## config.mk

```make
export PLATFORM = asap7
export DESIGN_NAME = comms_engine_param
export DESIGN_NICKNAME = d
export VERILOG_FILES = /design/src/rtl/comms_engine_pkg.sv /design/src/rtl/sync_fifo.sv /design/src/rtl/comms_engine_param.sv
export SDC_FILE = /design/constraint.sdc
export NUM_CORES = 1
export LEC_CHECK = 0
export BUFFER_PORTS_ARGS = -buffer_cell BUFx2_ASAP7_75t_R
export CORE_AREA = 1 1 35.4 35.6
export CORNER = TC
export DETAILED_ROUTE_END_ITERATION = 8
export DIE_AREA = 0 0 36.4 36.6
export PLACE_DENSITY = 0.66
export SLEW_MARGIN = 25
export SYNTH_ARGS = -nofsm -noshare
export SYNTH_HDL_FRONTEND = slang
export SYNTH_SLANG_ARGS = --single-unit
```

## constraint.sdc

```tcl
# times in ps, capacitances in fF
create_clock -name clk -period 430 [get_ports clk]
set_input_delay 21.5 -clock clk [delete_from_list [all_inputs] [get_ports clk]]
set_output_delay 21.5 -clock clk [all_outputs]
set_load 1 [all_outputs]
```

## src/rtl/comms_engine_pkg.sv

```systemverilog
// Shared types and packet field offsets for the parametrised ring
// communication engine (control ring REQ/ACK/NACK + data plane bursts).
package comms_engine_pkg;

  typedef enum logic [1:0] {
    OP_IDLE = 2'b00,
    OP_REQ  = 2'b01,
    OP_ACK  = 2'b10,
    OP_NACK = 2'b11
  } op_e;

  typedef enum logic [1:0] {
    TX_IDLE = 2'b00,
    TX_REQ  = 2'b01,
    TX_WAIT = 2'b10,
    TX_SEND = 2'b11
  } tx_state_e;

  // Control packet layout, MSB to LSB: {op[1:0], src, dst, len}
  function automatic int cpkt_dst_lsb(input int len_w);
    return len_w;
  endfunction

  function automatic int cpkt_src_lsb(input int node_w, input int len_w);
    return len_w + node_w;
  endfunction

  function automatic int cpkt_op_lsb(input int node_w, input int len_w);
    return len_w + 2 * node_w;
  endfunction

  // Data packet layout, MSB to LSB: {valid, last, src, payload}
  function automatic int dpkt_src_lsb(input int data_w);
    return data_w;
  endfunction

  function automatic int dpkt_last_bit(input int node_w, input int data_w);
    return data_w + node_w;
  endfunction

  function automatic int dpkt_valid_bit(input int node_w, input int data_w);
    return data_w + node_w + 1;
  endfunction

endpackage

```

## src/rtl/sync_fifo.sv

```systemverilog
// Show-ahead synchronous FIFO with occupancy count. A push into a full
// FIFO is accepted only when a pop happens in the same cycle; a pop from
// an empty FIFO is ignored. The head reads as zero while empty.
module sync_fifo #(
  parameter int WIDTH = 16,
  parameter int DEPTH = 16,
  localparam int AW = $clog2(DEPTH),
  localparam int CW = $clog2(DEPTH + 1)
) (
  input  logic             clk,
  input  logic             rst,
  input  logic             wr,
  input  logic [WIDTH-1:0] wdata,
  input  logic             rd,
  output logic [WIDTH-1:0] rdata,
  output logic [CW-1:0]    count,
  output logic             empty
);

  logic [WIDTH-1:0] mem [DEPTH];
  logic [AW-1:0]    wptr;
  logic [AW-1:0]    rptr;
  logic             full;
  logic             do_wr;
  logic             do_rd;

  assign full  = (count == CW'(DEPTH));
  assign empty = (count == '0);
  assign do_rd = rd && !empty;
  assign do_wr = wr && (!full || do_rd);
  assign rdata = empty ? '0 : mem[rptr];

  // Pointer and occupancy bookkeeping; pointers wrap modulo DEPTH
  always_ff @(posedge clk) begin
    if (rst) begin
      wptr  <= '0;
      rptr  <= '0;
      count <= '0;
    end else begin
      if (do_wr) wptr <= wptr + AW'(1);
      if (do_rd) rptr <= rptr + AW'(1);
      case ({do_wr, do_rd})
        2'b10:   count <= count + CW'(1);
        2'b01:   count <= count - CW'(1);
        default: count <= count;
      endcase
    end
  end

  // Storage array; contents are don't-care until written
  always_ff @(posedge clk) begin
    if (do_wr) mem[wptr] <= wdata;
  end

endmodule

```

## src/rtl/comms_engine_param.sv

```systemverilog
// Per-node ring communication engine: forwards/answers control-ring
// reservations, injects its own REQ into idle slots, bursts the TX FIFO
// on the data plane once ACKed, and collects reserved data into the RX FIFO.
// Optional macro RETRY_EN: NACK/timeout re-requests up to MAX_RETRY times
// before reporting tx_error.
module comms_engine_param
  import comms_engine_pkg::*;
#(
  parameter int NODE_W    = 16,
  parameter int DATA_W    = 16,
  parameter int DEPTH     = 16,
  parameter int TIMEOUT   = 64,
  parameter int MAX_RETRY = 3,
  localparam int LEN_W  = $clog2(DEPTH + 1),
  localparam int CPKT_W = 2 + 2 * NODE_W + LEN_W,
  localparam int DPKT_W = 2 + NODE_W + DATA_W
) (
  input  logic              clk,
  input  logic              rst,
  input  logic [NODE_W-1:0] node_id,
  input  logic [NODE_W-1:0] max_node,
  input  logic [CPKT_W-1:0] control_rx_packet,
  output logic [CPKT_W-1:0] control_tx_packet,
  input  logic [DPKT_W-1:0] data_rx_packet,
  output logic [DPKT_W-1:0] data_tx_packet,
  output logic [NODE_W-1:0] data_rx_node_id,
  input  logic              gpp_tx_wr,
  input  logic [DATA_W-1:0] gpp_tx_data,
  output logic              tx_full,
  input  logic              tx_start,
  input  logic [NODE_W-1:0] tx_dst,
  output logic              tx_busy,
  output logic              tx_done,
  output logic              tx_error,
  output logic              data_rx_flag,
  output logic              rx_avail,
  input  logic              gpp_rx_rd,
  output logic [DATA_W-1:0] RAM_rx_data_out,
  output logic [LEN_W-1:0]  rx_count
);

  localparam int C_DST = cpkt_dst_lsb(LEN_W);
  localparam int C_SRC = cpkt_src_lsb(NODE_W, LEN_W);
  localparam int C_OP  = cpkt_op_lsb(NODE_W, LEN_W);
  localparam int D_SRC = dpkt_src_lsb(DATA_W);
  localparam int D_LST = dpkt_last_bit(NODE_W, DATA_W);
  localparam int D_VLD = dpkt_valid_bit(NODE_W, DATA_W);
  localparam int TW    = $clog2(TIMEOUT + 1);

  op_e               crx_op;
  logic [NODE_W-1:0] crx_src, crx_dst;
  logic [LEN_W-1:0]  crx_len;
  logic              drx_valid, drx_last;
  logic [NODE_W-1:0] drx_src;
  logic [DATA_W-1:0] drx_data;

  tx_state_e         state, state_nx;
  logic [NODE_W-1:0] dst_l;
  logic [LEN_W-1:0]  len_l, left;
  logic [TW-1:0]     timer;
  logic [LEN_W-1:0]  tx_count;
  logic [DATA_W-1:0] tx_head;
  logic              tx_empty, rx_empty, tx_push, rx_accept;
  logic              slot_free, to_me, req_in, grant, ack_in, nack_in;
  logic              start_ok, wait_fail, retry_left;
  logic              inject, tx_pop, done_set, err_set;

  assign crx_op    = op_e'(control_rx_packet[C_OP +: 2]);
  assign crx_src   = control_rx_packet[C_SRC +: NODE_W];
  assign crx_dst   = control_rx_packet[C_DST +: NODE_W];
  assign crx_len   = control_rx_packet[LEN_W-1:0];
  assign drx_valid = data_rx_packet[D_VLD];
  assign drx_last  = data_rx_packet[D_LST];
  assign drx_src   = data_rx_packet[D_SRC +: NODE_W];
  assign drx_data  = data_rx_packet[DATA_W-1:0];

  assign slot_free = (crx_op == OP_IDLE);
  assign to_me     = !slot_free && (crx_dst == node_id);
  assign req_in    = to_me && (crx_op == OP_REQ);
  assign grant     = req_in && !data_rx_flag && (crx_len <= (LEN_W'(DEPTH) - rx_count));
  assign ack_in    = to_me && (crx_op == OP_ACK) && (crx_src == dst_l);
  assign nack_in   = to_me && (crx_op == OP_NACK) && (crx_src == dst_l);
  assign start_ok  = tx_start && !tx_empty && (tx_dst < max_node) && (tx_dst != node_id);
  assign wait_fail = (state == TX_WAIT) && !ack_in && (nack_in || (timer == TW'(TIMEOUT - 1)));
  assign rx_accept = data_rx_flag && drx_valid && (drx_src == data_rx_node_id);
  assign tx_push   = gpp_tx_wr && (state == TX_IDLE) && !tx_full;

  assign tx_busy  = (state != TX_IDLE);
  assign tx_full  = (tx_count == LEN_W'(DEPTH));
  assign rx_avail = !rx_empty;

`ifdef RETRY_EN
  localparam int RW = $clog2(MAX_RETRY + 2);
  logic [RW-1:0] retry;

  assign retry_left = (retry < RW'(MAX_RETRY));

  // Retry counter: counts failed attempts, cleared whenever the FSM idles
  always_ff @(posedge clk) begin
    if (rst || state == TX_IDLE) retry <= '0;
    else if (wait_fail && retry_left) retry <= retry + RW'(1);
  end
`else
  assign retry_left = 1'b0;
`endif

  // TX FSM state register
  always_ff @(posedge clk) begin
    if (rst) state <= TX_IDLE;
    else     state <= state_nx;
  end

  // TX FSM next-state logic
  always_comb begin
    state_nx = state;
    case (state)
      TX_IDLE: if (start_ok) state_nx = TX_REQ;
      TX_REQ:  if (slot_free) state_nx = TX_WAIT;
      TX_WAIT: begin
        if (ack_in)         state_nx = TX_SEND;
        else if (wait_fail) state_nx = retry_left ? TX_REQ : TX_IDLE;
      end
      TX_SEND: if (left == LEN_W'(1)) state_nx = TX_IDLE;
      default: state_nx = TX_IDLE;
    endcase
  end

  // TX FSM outputs; a REQ only goes out in an idle slot so traffic keeps priority
  always_comb begin
    inject   = (state == TX_REQ) && slot_free;
    tx_pop   = (state == TX_SEND);
    done_set = (state == TX_SEND) && (left == LEN_W'(1));
    err_set  = ((state == TX_IDLE) && tx_start && !start_ok) || (wait_fail && !retry_left);
  end

  // Transfer bookkeeping: latched destination/length, words left, WAIT timer
  always_ff @(posedge clk) begin
    if (state == TX_IDLE && start_ok) begin
      dst_l <= tx_dst;
      len_l <= tx_count;
    end
    if (rst) begin
      left  <= '0;
      timer <= '0;
    end else begin
      if (state == TX_IDLE && start_ok) left <= tx_count;
      else if (tx_pop)                  left <= left - LEN_W'(1);
      if (inject)                 timer <= '0;
      else if (state == TX_WAIT)  timer <= timer + TW'(1);
    end
  end

  // Control ring slot: forward foreign traffic, answer our REQs, else inject or idle
  always_ff @(posedge clk) begin
    if (rst)                 control_tx_packet <= '0;
    else if (!slot_free && !to_me)
                             control_tx_packet <= control_rx_packet;
    else if (req_in)         control_tx_packet <= {(grant ? OP_ACK : OP_NACK), node_id, crx_src, crx_len};
    else if (inject)         control_tx_packet <= {OP_REQ, node_id, dst_l, len_l};
    else                     control_tx_packet <= '0;
  end

  // Receive reservation: taken on grant, released by the last accepted word
  always_ff @(posedge clk) begin
    if (rst || (rx_accept && drx_last)) begin
      data_rx_flag    <= 1'b0;
      data_rx_node_id <= node_id;
    end else if (grant) begin
      data_rx_flag    <= 1'b1;
      data_rx_node_id <= crx_src;
    end
  end

  // Data plane output word and completion pulses
  always_ff @(posedge clk) begin
    if (rst) begin
      data_tx_packet <= '0;
      tx_done        <= 1'b0;
      tx_error       <= 1'b0;
    end else begin
      data_tx_packet <= tx_pop ? {1'b1, (left == LEN_W'(1)), node_id, tx_head} : '0;
      tx_done        <= done_set;
      tx_error       <= err_set;
    end
  end

  sync_fifo #(.WIDTH(DATA_W), .DEPTH(DEPTH)) u_tx_fifo (
    .clk   (clk),
    .rst   (rst),
    .wr    (tx_push),
    .wdata (gpp_tx_data),
    .rd    (tx_pop),
    .rdata (tx_head),
    .count (tx_count),
    .empty (tx_empty)
  );

  sync_fifo #(.WIDTH(DATA_W), .DEPTH(DEPTH)) u_rx_fifo (
    .clk   (clk),
    .rst   (rst),
    .wr    (rx_accept),
    .wdata (drx_data),
    .rd    (gpp_rx_rd),
    .rdata (RAM_rx_data_out),
    .count (rx_count),
    .empty (rx_empty)
  );

endmodule

```

# --- Word-level counts from Yosys, hierarchy flattened ---
# Memory sizes are Yosys's and may differ from the RTL's. A register that Yosys moved wholly into a read port is not among the register bits.
# Index checks and enable logic that the tools add are counted.
word_totals:
  regBits: 153
  ram_bits: 512
  output_inout_bits: 116
  mem_count: 2
mem_list:
  columns: ["name", "depth", "word_bits", "read_ports", "rd_clocked_by_memory_dff", "write_ports", "line_no", "rtl"]
  rows:
  - ["u_rx_fifo.mem", 16, 16, 1, 1, 1, "sync_fifo.sv:20", "logic [WIDTH-1:0] mem [DEPTH];"]
  - ["u_tx_fifo.mem", 16, 16, 1, 1, 1, "sync_fifo.sv:20", null]
classes:
  addsub: 11
  n_lt_le_gt_ge: 2
  eq_ne: 22
  muxes: 27
  bitwise_logic: 1
  n_reduce_logical: 55
op_table:
  columns: ["operator", "n"]
  rows:
  - ["39-bit two-way mux", 2]
  - ["16-bit two-way mux", 4]
  - ["16-bit == test", 3]
  - ["38-bit two-way mux", 1]
  - ["34-bit two-way mux", 1]
  - ["1-bit logical AND", 28]
  - ["5-bit one-hot mux with 2 select lines", 2]
  - ["4-bit by 1-bit adder with 4-bit output, second input constant", 4]
  - ["16-bit less-than comparator", 1]
  - ["4-bit two-way mux", 4]
  - ["16-bit inequality test", 1]
  - ["5-bit by 1-bit subtractor with 5-bit output, second input constant", 3]
  - ["2-bit == test, second input constant", 6]
  - ["5-bit by 1-bit adder with 5-bit output, second input constant", 2]
  - ["5-bit == test, second input constant", 2]
  - ["5-bit zero test", 2]
  - ["2-bit two-way mux", 5]
  - ["5-bit two-way mux", 2]
  - ["2-bit nonzero test", 5]
  - ["1-bit zero test", 9]
  - ["2-bit by 1-bit == test with 1-bit output, second input constant", 4]
  - ["2-bit one-hot mux with 4 select lines", 1]
  - ["7-bit by 1-bit adder with 7-bit output, second input constant", 1]
  - ["7-bit by 6-bit == test with 1-bit output, second input constant", 1]
  - ["other kinds (13)", 24]

# --- Longest topological paths before layout ---
# Gate-level depths: netlist (run 1).
depth:
  ltp_word: 11
  ltp_mapped: 12
  ltp_nobuf: 11

# --- Hierarchy ---
# From an unflattened synthesis (run 1), not the netlist that was laid out.
unflattened:
  hier_cells: 3768
  area_unflattened_um2: 474.025
by_module_without_submodules:
  columns: ["mod", "n_inst", "cells_each", "area_each_um2"]
  rows:
  - ["sync_fifo", 2, 1497, 187.032]
  - ["comms_engine_param", 1, 774, 99.960]

# --- Worst setup path before layout (run 1) ---
# OpenSTA, ideal clock, no wires.
synth_timing:
  path_kind: "reg2reg"
  from: "register data_rx_node_id[2]"
  to: "register u_rx_fifo.count[3]"
  t_arrival_ps: 407.1
  required_time_ps: 412.8
  slack_ps: 5.7
  stages_incl_launch_ff: 13
  n_path_buf: 1
  cell_sequence: "DFFHQNx1 XNOR2x2 OR4x1 OR3x1 OA21x2 BUFx2 FAx1 INVx1 FAx1 OA211x2 AO21x1 XNOR2x2 AND2x2"
synth_between:
  elab_chain_len: 5
  word_cells_on_any_way: 7
  classes_between: "eq/ne: 3; mux: 1; reduce/logical: 3"
synth_lines:
  columns: ["item", "line_no", "rtl"]
  rows:
  - ["start, declared", "comms_engine_param.sv:26", "output logic [NODE_W-1:0] data_rx_node_id,"]
  - ["start signal, assigned", "comms_engine_param.sv:167", "data_rx_node_id <= node_id;"]
  - ["start signal, assigned", "comms_engine_param.sv:170", "data_rx_node_id <= crx_src;"]
  - ["16-bit == test *", "comms_engine_param.sv:85", "assign rx_accept = data_rx_flag && drx_valid && (drx_src == data_rx_node_id);"]
  - ["1-bit logical AND *", "comms_engine_param.sv:85", null]
  - ["1-bit logical AND *", "sync_fifo.sv:30", "assign do_wr = wr && (!full || do_rd);"]
  - ["2-bit by 1-bit == test with 1-bit output or 2-bit == test (tied branches)", "sync_fifo.sv:42", "case ({do_wr, do_rd})"]
  - ["5-bit one-hot mux with 2 select lines or 2-bit nonzero test (tied branches)", null, null]
  - ["end signal, assigned", "sync_fifo.sv:43", "2'b10: count <= count + CW'(1);"]
  - ["end signal, assigned", "sync_fifo.sv:44", "2'b01: count <= count - CW'(1);"]
  - ["end signal, assigned", "sync_fifo.sv:45", "default: count <= count;"]
  - ["end, declared", "sync_fifo.sv:16", "output logic [CW-1:0] count,"]
# Mark *: on every way between the ends. The rest lies on a longest branch, timed or not.
# A chain may end at the register's enable or synchronous reset.

==> results.md, run 1 <==
- Std-Cell Rows: 127
- Mapped Area: 470 sq um
- Routed WL per cell: about 2.4 um
- Violated checks: setup timing
- Relative max-transition margin: between 40 and 50%
- Top-area cell type share of the netlist area: 41.8%
- DR WL M4: just over 900 um
- Later-pin clock latency in the skew report: 105 ps
- DP Cell Count: 4096
- Final Hold Fails: 0
- Number of synthesized register bits: between 600 and 700
- Sequential share of the synthesized area: 41.8%
- Global-route wire length before repair: 16400 um
- Status: finished, violations left
- Worst clock skew: 12.0 ps
- Final period util: 101%
- Final GP Congestion: 0.583
- Vias: 34000
- VDD IR-drop max: approximately 4000 uV
- Reg clk slew, reported paths: 20 ps
- Fill cells: 5722
- Non-filler instance count after layout: 4587
- Total clock sinks: 673
- Final setup violation count: 3
- Cell Pwr Density: 9600 mW/mm^2
- Drt drc: 0
- Core Area: 0.00118 sq mm
- Main area contributors after synthesis: DFFHQNx1, NAND2x1, OA21x2, OA211x2, INVx1
- Area growth, synth to finish: 13.8%
- Max cap viols: 0
- Final net count: ~4400
- Synth cell types: 39
- TritonRoute pass-1 iters: 4
- Clk buf depth: 3
- Via/cell ratio: between 7 and 8
- CP required: about 410 ps
- CTS tree: built
- Leak pwr: 0.521 uW
- Fin crit period: 435 ps
- Pre-CTS WS: 22.0 ps
- Yosys warning count: 1
- Iteration-0 DRC Markers: 715
- Post-Route Utilization: 45.4%
- Tot GR Track Use: 9.59%
- Async S/R FF share, synth: 0%
- Syn Area/Cell: 0.126 sq um
- Tightest Pin Transition: 187 ps
- Chip width: 36.4 um
- Die area: approximately 0.0013 sq mm
- Critical-path cell list: BUFx3 > BUFx12f > OA211x2 > OR3x1 > AND3x1 > OA21x2 > BUFx3
- ANT cells: 0
- Die Span Y: 36.6 um
- Storage cell area: just under 200 sq um
- Class of the worst hold path: in -> reg
- Post-Syn Instances: approximately 3700
- DP HPWL: 6810 um
- Area of the multi-input gates: 232 sq um
- H-tree depth: 2
- Vias in the first global route: 29900
- Initial core utilization: 39.9%
- Setup ws final: -4.52 ps
- Max Clock Freq: 2300 MHz
- Final Slew Violations: 0
- Synth area leader: DFFHQNx1
- Critical path capture point type: primary output
- Crit path buf inv count: 3
- Largest net degree at the start of global routing: a little under 100
- # IOs: 258
- WL M3: between 5000 and 6000 um
- RSZ-0062 raised after global routing: true
- CP max-delay cell: DFFHQNx3
- Global route overflow: 0
- WL M2: 4360 um
- Final hold slack: a little over 6 ps
- Nature of the critical path startpoint: flip-flop
- Crit path DAT: 413 ps
- Routed WL: 11000 um
- Layout cell share with drive strength beyond 1: roughly two fifths
- CP top delay family: compound AO/OA/AOI/OAI gates
- Root Buffer: BUFx8
- Crit path kind: reg -> out
- Worst Path Max Fanout: 53
- TritonCTS buffer count: 40
- Post-route ant nets: 0
- Buffers on Ports: between 200 and 300
- Slowest Stage Delay on Critical Path: about 77 ps
- Critical Path Most Common Cell: BUFx3
- Post-Syn Nets: 3868
- Top FF cell, synth: DFFHQNx1
==> final timing paths <==
path	start	end	slack, ps	cells past startpoint
setup / recovery	flip-flop	RAM_rx_data_out[15]	-5	7
setup reg to reg	data_rx_node_id[8]	u_rx_fifo.mem[3][1]	13	9
hold reg to reg	u_tx_fifo.rptr[0]	flip-flop	62	2
hold / removal	node_id[2]	data_tx_packet[18]	6	5
==> flip-flops by register name, indices dropped and copies added, names as in the netlist, 7 cells and up, named ones only <==
name / cells
u_rx_fifo.mem: 256
u_tx_fifo.mem: 256
timer: 7
data_rx_node_id: 16
control_tx_packet: 39
dst_l: 16
data_tx_packet: 34
==> power by group <==
| part | internal (uW) | switching (uW) | leakage, uW |
|---|---|---|---|
| Sequential | 2130 | 133 | 0.146 |
| Clock | 761 | 709 | 0.0259 |
| Combinational | 821 | 576 | 0.349 |
==> layout make-up <==
| type | count | area share (%) |
|---|---|---|
| Multi-Input combinational cell | 2328 | 43.4 |
| Tap cell | 318 | 1.74 |
| Timing Repair Buffer | 760 | 11.2 |
| Clock buffer | 54 | 2.80 |
| Clock inverter | 19 | 0.568 |
| Inverter | 435 | 3.58 |
| Sequential cell | 673 | 36.7 |
==> Yosys cell counts (all sizes together) (3+ instances only) <==
cell    count
DFFHQN    673
NAND2     626
INV       435
OA21      396
BUF       288
OA211     265
AO21      215
NOR2      193
OR3       154
AND3      141
AND2       77
XNOR2      55
AO22       29
XOR2       27
OR4        20
AO222      17
OR2        17
AO221      16
AND4       13
OR5        12
AND5        9
AOI21       8
AO211       7
OAI21       5
AO31        4
OAI22       4
AOI22       3
NAND3       3
OA22        3
==> cell families after synthesis <==
group	synth area share, %
AO/OA/AOI/OAI	22.4
XOR/XNOR	2.80
adder cells (fa/ha/maj)	0.143
buffers and inverters	8.90
flip-flops	41.8
AND/OR/NAND/NOR	23.9
==> worst reg2reg max path: stages (launching register included) <==
cell,delay [ps]
DFFHQNx1,59
XNOR2x2,40
OR4x1,38
OR3x1,30
OR4x1,67
OR5x1,65
BUFx3,41
NAND2x1,23
OA21x2,24
BUFx2,17
==> cell usage in the layout (no fill, tap or decap), drive strengths merged <==
cell type    n
BUF        814
DFFHQN     673
NAND2      626
INV        449
OA21       396
OA211      265
AO21       215
NOR2       193
OR3        154
AND3       141
AND2        77
XNOR2       55
AO22        29
XOR2        27
OR4         20
OR2         17
AO222       17
AO221       16
AND4        13
OR5         12
AND5         9
AOI21        8
AO211        7
OAI21        5
CKINVDC      5
OAI22        4
AO31         4
NAND3        3
OA22         3
AOI22        3
NOR3         2
MAJ          2
FA           2
OA222        1
OA31         1
AOI211       1
==> routing by layer <==
metal,up-vias,track usage (%),share of wire (%)
M1,13300,-,-
M2,18700,22.9,40
M3,1733,20.0,49
M4,272,1.77,8.4
M5,0,1.86,2.7
M6,0,0,0
M7,-,0,0
==> stage by stage <==
step | TNS [ps] | cell area (sq um) | power [uW]
5_1_grt | -77.0 | 534 | 5270
3_5_place_dp | 0 | 484 | 3600
2_1_floorplan | 0 | 470 | 3360
4_1_cts | -44.1 | 532 | 5120
3_3_place_gp | 0 | 484 | 3600
6_report | -7.22 | 534 | 5130
==> repair_timing <==
item                                    in CTS  in global routing
hold buffers                               407                  0
hold endpoints to repair                   619                  0
endpoints found under the setup margin      16                 16
resized for setup                            9                 26
pin swaps                                    0                 50
cloned                                       0                  3
setup buffers                                2                  7
(Power assumes the default switching activity.)
==> inputs of run 2 (changes only) <==
BUFFER_PORTS_ARGS = unset   (was -buffer_cell BUFx2_ASAP7_75t_R)
DONT_BUFFER_PORTS = 1   (was unset)
PLACE_DENSITY = 0.64   (was 0.66)
RECOVER_POWER = 50   (was unset)
==> run 2 against run 1 <==
Compared with the run above: the run still ends with setup timing unresolved; wire length rose by 1.0%; final cell count fell by 1.7%; via count rose by 0.21%; total power fell by 1.7%; clock power barely moved; clock-buffer cell count rose by 9; die area did not move; non-clock buffer count fell by 78; worst setup slack got worse by 7.4 ps.
==> results.md, run 2 (synthesis gave the netlist of run 1 again) <==
- Total clock sinks: 673
- Total power: 5040 uW
- RSZ-0062 raised after global routing: true
- Layout cell share with drive strength beyond 1: between 30% and 40%
- Levels on crit path: 5
- Largest net degree at the start of global routing: 109
- Chip width: 36.4 um
- Critical-path cell list: BUFx16f > OA211x2 > OR3x1 > AND3x1 > OA21x2
- Crit path buf inv count: 1
- Buffers on Ports: 0
- Routed WL per cell: 2.47 um
- Later-pin clock latency in the skew report: 104 ps
- Initial core utilization: 39.9%
- Fill cells: 5615
- Global route overflow: 0
- Leak pwr: just over 0.5 uW
- Final period util: 103%
- CTS tree: built
- Vias: 34100
- Slowest Stage Delay on Critical Path: 88 ps
- Fin crit period: approximately 440 ps
- Pre-CTS WS: 12.9 ps
- CP endpoint: RAM_rx_data_out[11]
- Setup TNS: -62.7 ps
- Iteration-0 DRC Markers: 801
- Final setup violation count: 7
- Worst Path Max Fanout: 100
- Internal power: 3660 uW
- ANT cells: 0
- Worst clock skew: 13.8 ps
- Sw Pwr: 1380 uW
- DR WL M4: around 1200 um
- Final GP Congestion: 0.572
- Area of the multi-input gates: 231 sq um
- Crit path DAT: roughly 420 ps
- Tightest Pin Transition: 278 ps
- # IOs: 258
- Worst reg2reg path startpoint: data_rx_node_id[3]
- Critical path capture point type: primary output
- Logic pwr share: 26.3%
- Root Buffer: BUFx8
- Reg clk slew, reported paths: about 16 ps
- Max Clock Freq: 2260 MHz
- DP HPWL: roughly 6700 um
- H-tree depth: 2
- Final Hold Fails: 0
- CP required: 409 ps
- Clk pwr share: about 29%
- Die Span Y: 36.6 um
- Worst R2R End: u_rx_fifo.mem[7][15]
- Via/cell ratio: 7.56
- Max cap viols: 0
- Biggest registers after layout: u_rx_fifo.mem: 256 flops, u_tx_fifo.mem: 256 flops, control_tx_packet: 39 flops
- Most common cell after layout, fill and taps aside: DFFHQNx1
- CP top delay family: compound AO/OA/AOI/OAI gates
- Crit path kind: reg -> out
- Core Area: 0.00118 sq mm
- Die area: between 0.001 and 0.0015 sq mm
- Reg power frac: 45.0%
- Post-route ant nets: 0
- Status: finished, violations left
- WL M2: 4260 um
- Tot GR Track Use: 9.80%
- Violated checks: setup timing
- Storage cell area: 196 sq um
- Final net count: approximately 4300
- Clk buf depth: 3
- Nature of the critical path startpoint: flip-flop
- WL M3: 5330 um
- R2R depth: 8
- TritonCTS buffer count: 40
- Post-Route Utilization: 44.7%
- VDD IR-drop max: 3580 uV
- Global-route wire length before repair: between 15000 and 20000 um
- Setup ws final: -11.9 ps
- Switching share of power: 27.5%
- Drt drc: 0
- CP max-delay cell: DFFHQNx3
- Std-Cell Rows: between 100 and 150
- Class of the worst hold path: in -> reg
- TritonRoute pass-1 iters: 6
- Area growth, synth to finish: 12.0%
- Final Slew Violations: 0
- Reg2Reg Setup Slack: 9 ps
- Cell Pwr Density: 9590 mW/mm^2
- Commonest cells after routing, fill and taps aside: DFFHQNx1, NAND2x1, BUFx2
- Routed WL: 11100 um
- Vias in the first global route: between 20000 and 30000
- Relative max-transition margin: approximately an eighth
==> run 2: changes by cell type in the layout (fill, tap and decap cells not counted), moves of 2 or more <==
cell,before,now
BUFx2,664,622
BUFx3,57,42
BUFx6f,31,18
INVx3,12,4
BUFx4f,7,12
NAND2x1,623,626
NAND2x2,3,0
BUFx12f,2,0
BUFx24,3,1
CKINVDCx6p67,2,0
INVx5,2,0
==> run 2: per-stage QoR <==
stage,hold WS [ps],area [sq um],std cells
6_report,7.66,526,4509
5_1_grt,1.63,526,4509
4_1_cts,0.0498,526,4502
3_5_place_dp,20.6,465,3837
3_3_place_gp,23.3,465,3837
2_1_floorplan,23.4,470,3724
==> run 2: power by group through the flow <==
stage | logic [uW] | registers, uW | clock network, uW
floorplan | 1050 | 2310 | 0
global placement | 1140 | 2330 | 0
detailed placement | 1140 | 2330 | 0
CTS | 1320 | 2270 | 1460
global route | 1380 | 2270 | 1510
finish | 1330 | 2270 | 1450
==> run 2: area by class of cell <==
cell class	count	area share (%)
tap	318	1.76
clock buffer	63	2.91
sequential	673	37.3
timing repair buffer	682	9.96
clock inverter	10	0.396
multi-input combinational	2328	44.0
inverter	435	3.63
==> run 2: repair_timing <==
action                     in CTS  in global routing
setup buffers                   0                  4
resized for setup               1                 10
pin swaps                       0                 16
hold buffers                  592                  3
hold endpoints to repair      645                  1
setup endpoints to repair       3                 29
==> run 2: worst register-to-register path, delay by kind of cell, from the launching register on <==
kind            cells  stage delay (ps)
compound gates      1               25
xor+xnor            1               43
simple gates        5              239
flops               1               67
buf+inv             1               28
==> run 2: how the worst min path moves through the flow <==
| stage | start | endpoint | slack, ps | cells after the start |
|---|---|---|---|---|
| after floorplan | node_id[0] | data_tx_packet[16] | 23 | 1 |
| after global placement | rst | tx_error | 23 | 1 |
| after detailed placement | rst | tx_error | 21 | 1 |
| after CTS | gpp_tx_data[15] | u_tx_fifo.mem[4][15] | 0.05 | 4 |
| after global routing | gpp_tx_data[15] | u_tx_fifo.mem[1][15] | 2 | 4 |
| final | gpp_tx_data[15] | u_tx_fifo.mem[8][15] | 8 | 4 |
==> run 2: layer usage <==
metal / up-vias / part of all wire, % / global-route usage, %
M7: - / 0.036 / 0.0331
M4: 354 / 10 / 2.62
M3: 1957 / 48 / 19.7
M6: 2 / 0 / 0
M2: 18600 / 38 / 23.3
M5: 2 / 3.3 / 2.14
M1: 13200 / - / -
